`src/rtl/cnt6_seq_ctrl.sv`:
```
// cnt6_seq_ctrl: runs the six-code counter (010,011,111,110,100,000) for a programmed lap count.
// Optional macro CNT6_DIR_EN adds a dir input that selects reverse-order runs.
module cnt6_seq_ctrl #(
  parameter int LAP_W = 8
) (
  input  logic             clk,
  input  logic             reset_n,
  input  logic             start,
  input  logic             pause,
  input  logic             stop,
  input  logic [LAP_W-1:0] laps,
`ifdef CNT6_DIR_EN
  input  logic             dir,
`endif
  output logic             busy,
  output logic [2:0]       Q,
  output logic             C,
  output logic [LAP_W-1:0] lap_cnt,
  output logic             done
);

  typedef enum logic [1:0] {S_IDLE, S_RUN, S_HOLD, S_DONE} state_e;

  localparam logic [2:0] CODE_HOME = 3'b010;
  localparam logic [2:0] CODE_LAST = 3'b000;

  state_e           state_q, state_d;
  logic [2:0]       q_q, q_d;
  logic             c_q, c_d;
  logic [LAP_W-1:0] lap_cnt_q, lap_cnt_d;
  logic [LAP_W-1:0] laps_q, laps_d;
  logic             rev_q, rev_d;
  logic             busy_q, busy_d;
  logic             done_q, done_d;
  logic             dir_in;
  logic             boundary;
  logic [LAP_W-1:0] lap_inc;

`ifdef CNT6_DIR_EN
  assign dir_in = dir;
`else
  assign dir_in = 1'b0;
`endif

  // Illegal codes (001, 101) recover to the home code in either direction.
  function automatic logic [2:0] step_code(input logic [2:0] cur, input logic rev);
    logic [2:0] nxt;
    nxt = CODE_HOME;
    if (!rev) begin
      case (cur)
        3'b010:  nxt = 3'b011;
        3'b011:  nxt = 3'b111;
        3'b111:  nxt = 3'b110;
        3'b110:  nxt = 3'b100;
        3'b100:  nxt = 3'b000;
        default: nxt = CODE_HOME;
      endcase
    end else begin
      case (cur)
        3'b000:  nxt = 3'b100;
        3'b100:  nxt = 3'b110;
        3'b110:  nxt = 3'b111;
        3'b111:  nxt = 3'b011;
        3'b011:  nxt = 3'b010;
        3'b010:  nxt = 3'b000;
        default: nxt = CODE_HOME;
      endcase
    end
    return nxt;
  endfunction

  always_comb begin
    state_d   = state_q;
    q_d       = q_q;
    lap_cnt_d = lap_cnt_q;
    laps_d    = laps_q;
    rev_d     = rev_q;
    lap_inc   = lap_cnt_q + LAP_W'(1);
    boundary  = rev_q ? (q_q == CODE_HOME) : (q_q == CODE_LAST);
    case (state_q)
      S_IDLE: begin
        q_d = CODE_HOME;
        if (start && !stop) begin
          state_d   = S_RUN;
          laps_d    = laps;
          lap_cnt_d = '0;
          rev_d     = dir_in;
          q_d       = dir_in ? CODE_LAST : CODE_HOME;
        end
      end
      S_RUN: begin
        if (stop) begin
          state_d = S_IDLE;
          q_d     = CODE_HOME;
        end else if (pause) begin
          state_d = S_HOLD;
        end else begin
          q_d = step_code(q_q, rev_q);
          if (boundary) begin
            lap_cnt_d = lap_inc;
            // laps_q == 0 is free-run: only stop or reset end it.
            if (laps_q != '0 && lap_inc == laps_q) begin
              state_d = S_DONE;
              q_d     = CODE_HOME;
            end
          end
        end
      end
      S_HOLD: begin
        if (stop) begin
          state_d = S_IDLE;
          q_d     = CODE_HOME;
        end else if (!pause) begin
          state_d = S_RUN;
        end
      end
      default: begin
        state_d = S_IDLE;
        q_d     = CODE_HOME;
      end
    endcase
    // Carry marks the last code of a lap, which depends on the run direction.
    c_d    = (state_d == S_RUN) && (q_d == (rev_d ? CODE_HOME : CODE_LAST));
    busy_d = (state_d == S_RUN) || (state_d == S_HOLD);
    done_d = (state_d == S_DONE);
  end

  always_ff @(posedge clk or negedge reset_n) begin
    if (!reset_n) begin
      state_q   <= S_IDLE;
      q_q       <= CODE_HOME;
      c_q       <= 1'b0;
      lap_cnt_q <= '0;
      laps_q    <= '0;
      rev_q     <= 1'b0;
      busy_q    <= 1'b0;
      done_q    <= 1'b0;
    end else begin
      state_q   <= state_d;
      q_q       <= q_d;
      c_q       <= c_d;
      lap_cnt_q <= lap_cnt_d;
      laps_q    <= laps_d;
      rev_q     <= rev_d;
      busy_q    <= busy_d;
      done_q    <= done_d;
    end
  end

  assign busy    = busy_q;
  assign Q       = q_q;
  assign C       = c_q;
  assign lap_cnt = lap_cnt_q;
  assign done    = done_q;

endmodule
```
`config.mk`:
```
export PLATFORM = ihp-sg13g2
export DESIGN_NAME = cnt6_seq_ctrl
export DESIGN_NICKNAME = d
export VERILOG_FILES = /design/src/rtl/cnt6_seq_ctrl.sv
export SDC_FILE = /design/constraint.sdc
export NUM_CORES = 1
export LEC_CHECK = 0
export ABC_CLOCK_PERIOD_IN_PS = 3680
export BUFFER_PORTS_ARGS = -buffer_cell sg13g2_buf_4
export CAP_MARGIN = 40
export CORE_MARGIN = 22
export CORE_UTILIZATION = 56
export CTS_CLUSTER_DIAMETER = 120
export DETAILED_ROUTE_END_ITERATION = 8
export HOLD_SLACK_MARGIN = 0.12
export PLACE_DENSITY = 0.81
export REMOVE_ABC_BUFFERS = 1
export SLEW_MARGIN = 0
export SYNTH_ARGS = -nofsm -noshare
export SYNTH_HDL_FRONTEND = slang
export SYNTH_SLANG_ARGS = --single-unit
```
`constraint.sdc`:
```
create_clock -name clk -period 3.68 [get_ports clk]
set_input_delay 0.184 -clock clk [delete_from_list [all_inputs] [get_ports clk]]
set_output_delay 0.184 -clock clk [all_outputs]
set_load 0.05 [all_outputs]
```
==> results of run 1 <==
cell families (layout without fill, tap and decap cells):
kind of cell | Yosys count | in the layout | share of synthesized area
AND/OR/NAND/NOR | 64 | 64 | 0.2315
AO/OA/AOI/OAI | 36 | 36 | 0.1360
flip-flops | 25 | 25 | 0.4636
buffers and inverters | 14 | 52 | 0.05426
multiplexers | 11 | 11 | 0.07624
XOR/XNOR | 7 | 7 | 0.03846
stage by stage:
step / hold WS, ns / instances / utilization / total power [W]
after floorplan: 0.2427 / 150 / - / 0.0004698
after global routing: 0.1308 / 195 / 0.6997 / 0.0006048
after global placement: 0.3347 / 186 / 0.6819 / 0.0005007
after detailed placement: 0.3357 / 186 / 0.6819 / 0.0005033
final: 0.1614 / 195 / 0.6997 / 0.0005835
after CTS: 0.1211 / 194 / 0.6959 / 0.0005847
Yosys cell counts, types with 3 or more instances:
| library cell | number |
|---|---|
| dfrbpq_1 | 25 |
| o21ai_1 | 20 |
| nand2_1 | 11 |
| mux2_1 | 10 |
| nand2b_1 | 9 |
| a21oi_1 | 8 |
| inv_1 | 7 |
| nand3_1 | 7 |
| nor2_1 | 7 |
| xnor2_1 | 7 |
| nand3b_1 | 5 |
| nor3_1 | 5 |
| a21o_1 | 4 |
| nor4_1 | 4 |
| buf_2 | 3 |
| buf_8 | 3 |
| or3_1 | 3 |
power groups by stage:
stage	sequential, W	combinational, W	clock [W]
6_report	0.000413	0.0000842	0.0000863
5_1_grt	0.000415	0.0000913	0.0000984
4_1_cts	0.000413	0.0000836	0.0000880
3_5_place_dp	0.000420	0.0000828	0
3_3_place_gp	0.000420	0.0000809	0
2_1_floorplan	0.000425	0.0000450	0
state kept, by name, summed over array words and instances, names as in the netlist:
register and cells:
done 1, busy 1, state_q 2, Q 3, C 1, laps_q 8, lap_cnt 8, rev_q 1
layout make-up:
type,instances,area [sq um]
Fill cell,204,1315
Multi-Input combinational cell,118,1274
Sequential cell,25,1225
Timing Repair Buffer,37,466.3
Clock buffer,5,45.36
Inverter,7,38.10
Clock inverter,3,16.33
worst max-delay path, cell delays in order (launching register included):
cell and delay, ns:
dfrbpq_1 0.20, buf_1 0.16, nand3_1 0.17, nor2_2 0.17, o21ai_1 0.11, a221oi_1 0.19, a21o_2 0.17, a21o_1 0.11
and4_1 0.14
layer usage:
layer / share of wire / track usage / vias up
Metal1: - / - / 646
Metal2: 0.51 / 0.1422 / 553
Metal3: 0.44 / 0.08010 / 48
Metal4: 0.050 / 0.001537 / 0
Metal5: 0 / 0 / -
how the worst max path moves through the flow:
stage                           from  to  slack [ns]  cells past startpoint
after global placement    lap_cnt[3]   C        2.26                      8
final                     lap_cnt[3]   C        2.16                      8
after detailed placement  lap_cnt[3]   C        2.20                      8
after CTS                 lap_cnt[3]   C        2.17                      8
after global routing      lap_cnt[3]   C        2.02                      8
after floorplan           lap_cnt[1]   C        2.16                      7
==> flow_metrics.tcl, run 1 <==
set metrics [dict create \
    first_global_vias 1189 \
    antenna_left 0 \
    ys_types 31 \
    area_delta_synth_final_pct 16.00 \
    final_cell_mix "26 x buf_4, 25 x dfrbpq_1, 20 x o21ai_1" \
    grt_max_degree 9 \
    ctsRootBufferMaster "buf_2" \
    hold_depth 2 \
    p_comb_frac 0.144 \
    coreArea_sq_um 4380 \
    totalWireLength_mm 4.706 \
    worstPathArrival_ns 1.62 \
    track_usage 0.05386 \
    clk_pin_slew_ns 0.07 \
    start_util 0.6031 \
    r2r-end "C" \
    finalSetupViolCount 0 \
    overflow 0 \
    power_frac_clock 0.148 \
    drv_slew 0 \
    hold_buffers 0 \
    cp.required_ns 3.78 \
    syn_avg_cell_area_sq_um 16.83 \
    dieArea_sq_um 12700 \
    relSlewSlack 0.9136 \
    min_period_ns 1.524 \
    antenna_found_initial 0 \
    die_h_um 112.7 \
    metal4_length_um 235 \
    cts_setup_buffers 0 \
    worst-setup-path-type "register to register" \
    cts_max_path_buffers 2 \
    p_switching_w 0.0001158 \
    drt-metal2-wl_mm 2.406 \
    routabilityCongestion 0.4896 \
    ys_seq_elements 25 \
    drv_fanout 0 \
    cts_tree "built" \
    insertion_delay_ns 0.21 \
    reg2reg_from "lap_cnt[3]" \
    clock_sinks 25 \
    wl_per_cell_um 24.13 \
    hold_class "input port to register" \
    synth_top_area_frac 0.4636 \
    wl_metal3_mm 2.065 \
    drt_first_pass_iters 4 \
    hold_viol 0 \
    period_share 0.4143 \
    synth_area_sq_um 2642 \
    avgViaCountPerCell 6.395 \
    hpwl_mm 3.758 \
    place_area_sq_um 2987 \
    numPortBuffers 26 \
    leakagePower_nw 101.9 \
    tap_cells 0 \
    worst_pin_slew_ns 0.2167 \
    crit_path_start_kind "register" \
    hp-start "laps[2]" \
    diodes 0 \
    cts_max_level 2 \
    max_cap_viol_count 0 \
    die_w_um 112.7 \
    post-place-ws_ns 2.201 \
    grt_pass1_wl_mm 7.473 \
    endpoint_kind "register" \
    vdd_drop_max_mv 1.908 \
    layout_commonest_cell "buf_4" \
    max_freq_mhz 656.0 \
    whs_endpoint "laps_q[2]" \
    reg2reg_slack_ns 2.16 \
    cp_max_fo 8 \
    netlist_instances 157 \
    cts_buffers 5 \
    row_count 17 \
    synth_warnings 1 \
    synthFlopType "dfrbpq_1" \
    clock_skew_ns 0.006500 \
    yosysSeqAreaShare 0.4636 \
    fin_area_sq_um 3065 \
    nets 207 \
    drive_gt1_frac 0.1897 \
    powerDensity_nw_per_um2 190.4 \
    io-pin-count 27 \
    drc 0 \
    cellInternalPower_w 0.0004676 \
    synth_area_leaders "dfrbpq_1 46%, mux2_1 6.9%, o21ai_1 6.9%" \
    seqPwrFrac 0.708 \
    status "completed" \
    swShare 0.1985 \
    ff2ff_path_depth 8 \
    fin_tns_setup_ns 0 \
    fin_ws_ns 2.156 \
    cts-resized-gates 0 \
    routed-via-count 1247 \
    yosys.area.top_type "dfrbpq_1" \
    drt_iter0_markers 91 \
    rsz0062_at_grt "no" \
]
Power figures use the tool's default switching activity.
==> run 2, diff against run 1 <==
Settings changed: ABC_CLOCK_PERIOD_IN_PS 3680 to 1400, CORE_UTILIZATION 56 to 51, PLACE_DENSITY 0.81 to 0.77.
Clock period 3.68 ns to 1.4 ns, I/O delays scaled along.
==> run 2 against run 1 <==
Net effect: fmax rose by 15%; routed wire length rose by 17%; combinational power rose to 3.0 times the previous value; clock power grew to 3.4 times the previous value; total power rose to 2.8 times the previous value; critical path depth stayed put; hold slack improved by 0.061 ns; sequential share of layout area decreased by 3.2 points; cell count up 10%; non-clock buffer count grew 20; largest power group unchanged.
==> flow_metrics.tcl, run 2 (synthesis results as in run 1) <==
set metrics [dict create \
    status "completed" \
    tap_cells 0 \
    dieArea_sq_um 13450 \
    final_cell_mix "31 x buf_4, 20 x dfrbpq_1, 20 x o21ai_1" \
    totalWireLength_mm 5.505 \
    grt_pass1_wl_mm 8.697 \
    finalSetupViolCount 0 \
    fin_tns_setup_ns 0 \
    insertion_delay_ns 0.19 \
    die_w_um 116.0 \
    crit_family "simple AND/OR/NAND/NOR gates" \
    hpwl_mm 4.140 \
    multi_input_area_sq_um 1294 \
    drv_slew 0 \
    ctsRootBufferMaster "buf_4" \
    cts_tree "built" \
    grt_max_degree 9 \
    cp_max_fo 5 \
    crit_path_start_kind "register" \
    powerDensity_nw_per_um2 491.5 \
    hold_class "input port to register" \
    worstPathArrival_ns 1.40 \
    drive_gt1_frac 0.2326 \
    relSlewSlack 0.9100 \
    vdd_drop_max_mv 4.150 \
    fin_area_sq_um 3357 \
    row_count 18 \
    die_h_um 116.0 \
    wl_per_cell_um 25.60 \
    cp_num_cells 8 \
    nets 227 \
    coreArea_sq_um 4866 \
    start_util 0.5429 \
    overflow 0 \
    wl_metal3_mm 2.215 \
    layout_commonest_cell "buf_4" \
    clock_sinks 25 \
    first_global_vias 1351 \
    io-pin-count 27 \
    finalPower_w 0.001650 \
    cts_max_path_buffers 2 \
    avgViaCountPerCell 6.451 \
    drt-metal2-wl_mm 3.026 \
    clock_skew_ns 0.006034 \
    worst_pin_slew_ns 0.2256 \
    track_usage 0.05668 \
    min_period_ns 1.326 \
    crit_path_top_delay_cell "dfrbpq_2" \
    fill_cells 239 \
    hold_depth 4 \
    antenna_left 0 \
    numPortBuffers 26 \
    clk_pin_slew_ns 0.05 \
    period_share 0.9469 \
    cts_buffers 5 \
    path_buf_inv 1 \
    drc 0 \
    endpoint_kind "register" \
    routabilityCongestion 0.5151 \
    cp_cell_sequence "nand3_1 -> buf_1 -> nor4_1 -> a21oi_1 -> a22oi_1 -> a21o_2 -> a21o_1 -> and4_1" \
    regArea_sq_um 1234 \
    leakagePower_nw 116.8 \
    area_delta_synth_final_pct 27.06 \
    diodes 0 \
    fin_cells 215 \
    numPlacedInstances 194 \
    drt_iter0_markers 99 \
    cp.required_ns 1.47 \
    max_cap_viol_count 0 \
    drv_fanout 0 \
    max_freq_mhz 754.3 \
    routed-via-count 1387 \
    cts_max_level 2 \
    worst-setup-path-type "register to register" \
    metal4_length_um 262 \
    critPathMaxStageDelay_ns 0.22 \
    ff2ff_path_depth 8 \
    drt_first_pass_iters 4 \
    place_area_sq_um 3045 \
    hold_viol 0 \
    antenna_found_initial 0 \
]
-- run 2: cell types whose count changed in the layout (fill, tap and decap cells not counted), sizes merged --
cell / before / now
buf: 41 / 52
dlygate4sd3: 1 / 10
-- run 2: layout make-up --
cell class	count	area share
Clock buffer	5	0.02162
Clock inverter	3	0.004865
Multi-Input combinational cell	118	0.3854
Timing Repair Buffer	57	0.2092
Inverter	7	0.01135
Sequential cell	25	0.3676
-- run 2: path summary, 6_finish.rpt --
kind / from / to / slack (ns)
min: pause / Q[0] / 0.22
max: lap_cnt[2] / C / 0.07
min in group asynchronous: reset_n / Q[0] / 0.44
min reg2reg: laps_q[5] / laps_q[5] / 0.36
max reg2reg: lap_cnt[2] / C / 0.07
max in group asynchronous: reset_n / laps_q[6] / 0.67
-- run 2: through the flow --
step / utilization / setup slack (ns) / hold WS, ns
after detailed placement: 0.6257 / 0.01593 / 0.2383
after floorplan: - / -0.1192 / 0.1287
after global placement: 0.6257 / 0.07166 / 0.2382
after CTS: 0.6779 / 0.01249 / 0.2101
final: 0.6898 / 0.07433 / 0.2225
after global routing: 0.6898 / -0.02063 / 0.2274
-- run 2: worst reg2reg max path, delay by kind of cell (launching register included) --
family | cells | stage delay (ns)
compound gates | 4 | 0.43
simple gates | 3 | 0.45
buf+inv | 1 | 0.11
flops | 1 | 0.22
-- run 2: repair_timing --
action | in CTS | in global routing
pin swaps | 0 | 6
hold buffers | 10 | 0
gates resized for setup | 1 | 11
endpoints found under the setup margin | 2 | 4
cloned | 0 | 0
endpoints found under the hold margin | 13 | 0
setup buffers | 0 | 3
-- run 2: metal layers --
metal   GRT usage  vias to the layer above  part of all wire
Metal1          -                      687                 -
Metal4  0.0006966                        0             0.048
Metal3    0.08307                       50              0.40
Metal5          0                        -                 0
Metal2     0.1519                      650              0.55
-- run 2: power by group --
part / switching, W / total, W / internal [W]
Clock: 0.000158 / 0.000297 / 0.000139
Combinational: 0.000119 / 0.000254 / 0.000135
Sequential: 0.0000539 / 0.00110 / 0.00105
==> run 3, diff against run 2 <==
--- a/config.mk
+++ b/config.mk
@@ -12,3 +12,2 @@
 export CORE_UTILIZATION = 51
-export CTS_CLUSTER_DIAMETER = 120
 export DETAILED_ROUTE_END_ITERATION = 8
==> constraint.sdc (replaced) <==
create_clock -name clk -period 1.4 [get_ports clk]
set_input_delay 0.21 -clock clk [delete_from_list [all_inputs] [get_ports clk]]
set_output_delay 0.21 -clock clk [all_outputs]
set_load 0.05 [all_outputs]
==> run 3 against run 2 <==
Net effect: combinational power fell by 11%; sequential share of layout area rose by 2.4 points; clock skew fell by 0.0022 ns; die area did not move; clock power barely moved; final area fell by 6.3%; global-route usage fell by 0.28 points; core utilization fell by 4.3 points; worst setup slack improved by 0.028 ns; first-iteration DRC count rose by 39%; hold slack got worse by 0.036 ns; non-clock buffer count fell by 13; critical path type unchanged.
==> flow_metrics.tcl, run 3 (synthesis results as in run 1) <==
set metrics [dict create \
    start_util 0.5429 \
    diodes 0 \
    max_cap_viol_count 0 \
    dieArea_sq_um 13450 \
    r2r-end "C" \
    clk_pin_slew_ns 0.05 \
    antenna_left 0 \
    numPortBuffers 26 \
    overflow 0 \
    hold_ws_ns 0.1870 \
    drt_iter0_markers 138 \
    hold_buffers 0 \
    powerDensity_nw_per_um2 514.4 \
    cts_max_level 2 \
    drv_fanout 0 \
    max_freq_mhz 770.6 \
    hold_viol 0 \
    cts-resized-gates 0 \
    final_cell_mix "31 x buf_4, 21 x dfrbpq_1, 20 x o21ai_1" \
    avgViaCountPerCell 6.267 \
    endpoint "C" \
    track_usage 0.05383 \
    grt_pass1_wl_mm 8.121 \
    top_layer "Metal4" \
    routabilityCongestion 0.5152 \
    layout_commonest_cell "buf_4" \
    worst-setup-path-type "register to register" \
    coreArea_sq_um 4866 \
    rsz0062_at_grt "no" \
    die_h_um 116.0 \
    status "completed" \
    drc 0 \
    metal4_length_um 139 \
    fin_tns_setup_ns 0 \
    finalSetupViolCount 0 \
    first_global_vias 1262 \
    cts_tree "built" \
    reg2reg_from "lap_cnt[0]" \
    drv_slew 0 \
    tap_cells 0 \
    ff2ff_path_depth 7 \
    drive_gt1_frac 0.2178 \
    cp_max_fo 5 \
    grt_max_degree 9 \
    io-pin-count 27 \
    cts_buffers 5 \
    row_count 18 \
    worst_pin_slew_ns 0.2244 \
    clock_sinks 25 \
    nets 214 \
    endpoint_kind "register" \
    startpoint "lap_cnt[0]" \
    drt_first_pass_iters 4 \
    cts_max_path_buffers 2 \
    leakagePower_nw 126.7 \
    hold_class "input port to register" \
    min_period_ns 1.298 \
    period_share 0.9269 \
    routed-via-count 1266 \
    clock_skew_ns 0.003866 \
    vdd_drop_max_mv 4.492 \
    wl_per_cell_um 24.93 \
    die_w_um 116.0 \
    wl_metal3_mm 2.170 \
    reg2reg_slack_ns 0.10 \
    area_delta_synth_final_pct 19.09 \
    crit_path_start_kind "register" \
    relSlewSlack 0.9105 \
    cts_setup_buffers 0 \
    cp.required_ns 1.48 \
    totalWireLength_mm 5.036 \
    worstPathArrival_ns 1.37 \
    hpwl_mm 4.002 \
    antenna_found_initial 0 \
    ctsRootBufferMaster "buf_4" \
    drt-metal2-wl_mm 2.726 \
    insertion_delay_ns 0.19 \
]
run 3: worst min-delay path by stage:
stage,start,endpoint,slack [ns],cells after the start
floorplan,stop,done,0.27,1
global placement,laps_q[2],laps_q[2],0.34,1
detailed placement,laps_q[5],laps_q[5],0.33,1
CTS,stop,done,0.18,2
global route,stop,done,0.17,2
finish,stop,done,0.19,2
run 3: stage by stage:
stage	setup slack, ns	area, sq um	instances	util	power [W]
final	0.1023	3146	202	0.6465	0.001618
after CTS	0.04667	3133	202	0.6439	0.001627
after floorplan	-0.1192	2537	150	-	0.001235
after global placement	0.07432	3045	194	0.6257	0.001323
after detailed placement	0.05620	3045	194	0.6257	0.001331
after global routing	0.0005589	3146	202	0.6465	0.001689
run 3: worst max-delay path: stages, from the launching register on:
cell	delay, ns
dfrbpq_2	0.22
nand3_1	0.15
nor2_2	0.12
mux2_2	0.20
a22oi_1	0.11
a21o_2	0.15
a21o_1	0.10
and4_1	0.14
run 3: power by group:
group / total [W] / internal, W / switching (W)
Sequential: 0.00110 / 0.00105 / 0.0000514
Combinational: 0.000225 / 0.000116 / 0.000109
Clock: 0.000297 / 0.000139 / 0.000158
run 3: area by class of cell:
cell class / count / area, sq um
clock inverters: 3 / 16.33
flip-flops and latches: 25 / 1232
inverters: 7 / 38.10
clock buffers: 5 / 72.58
multi-input cells: 118 / 1274
repair buffers: 44 / 513.5
fillers: 250 / 1720
run 3: per-layer routing:
metal	vias to the layer above	GRT usage
Metal5	-	0
Metal4	0	0.001045
Metal3	32	0.07968
Metal2	566	0.1428
Metal1	668	-
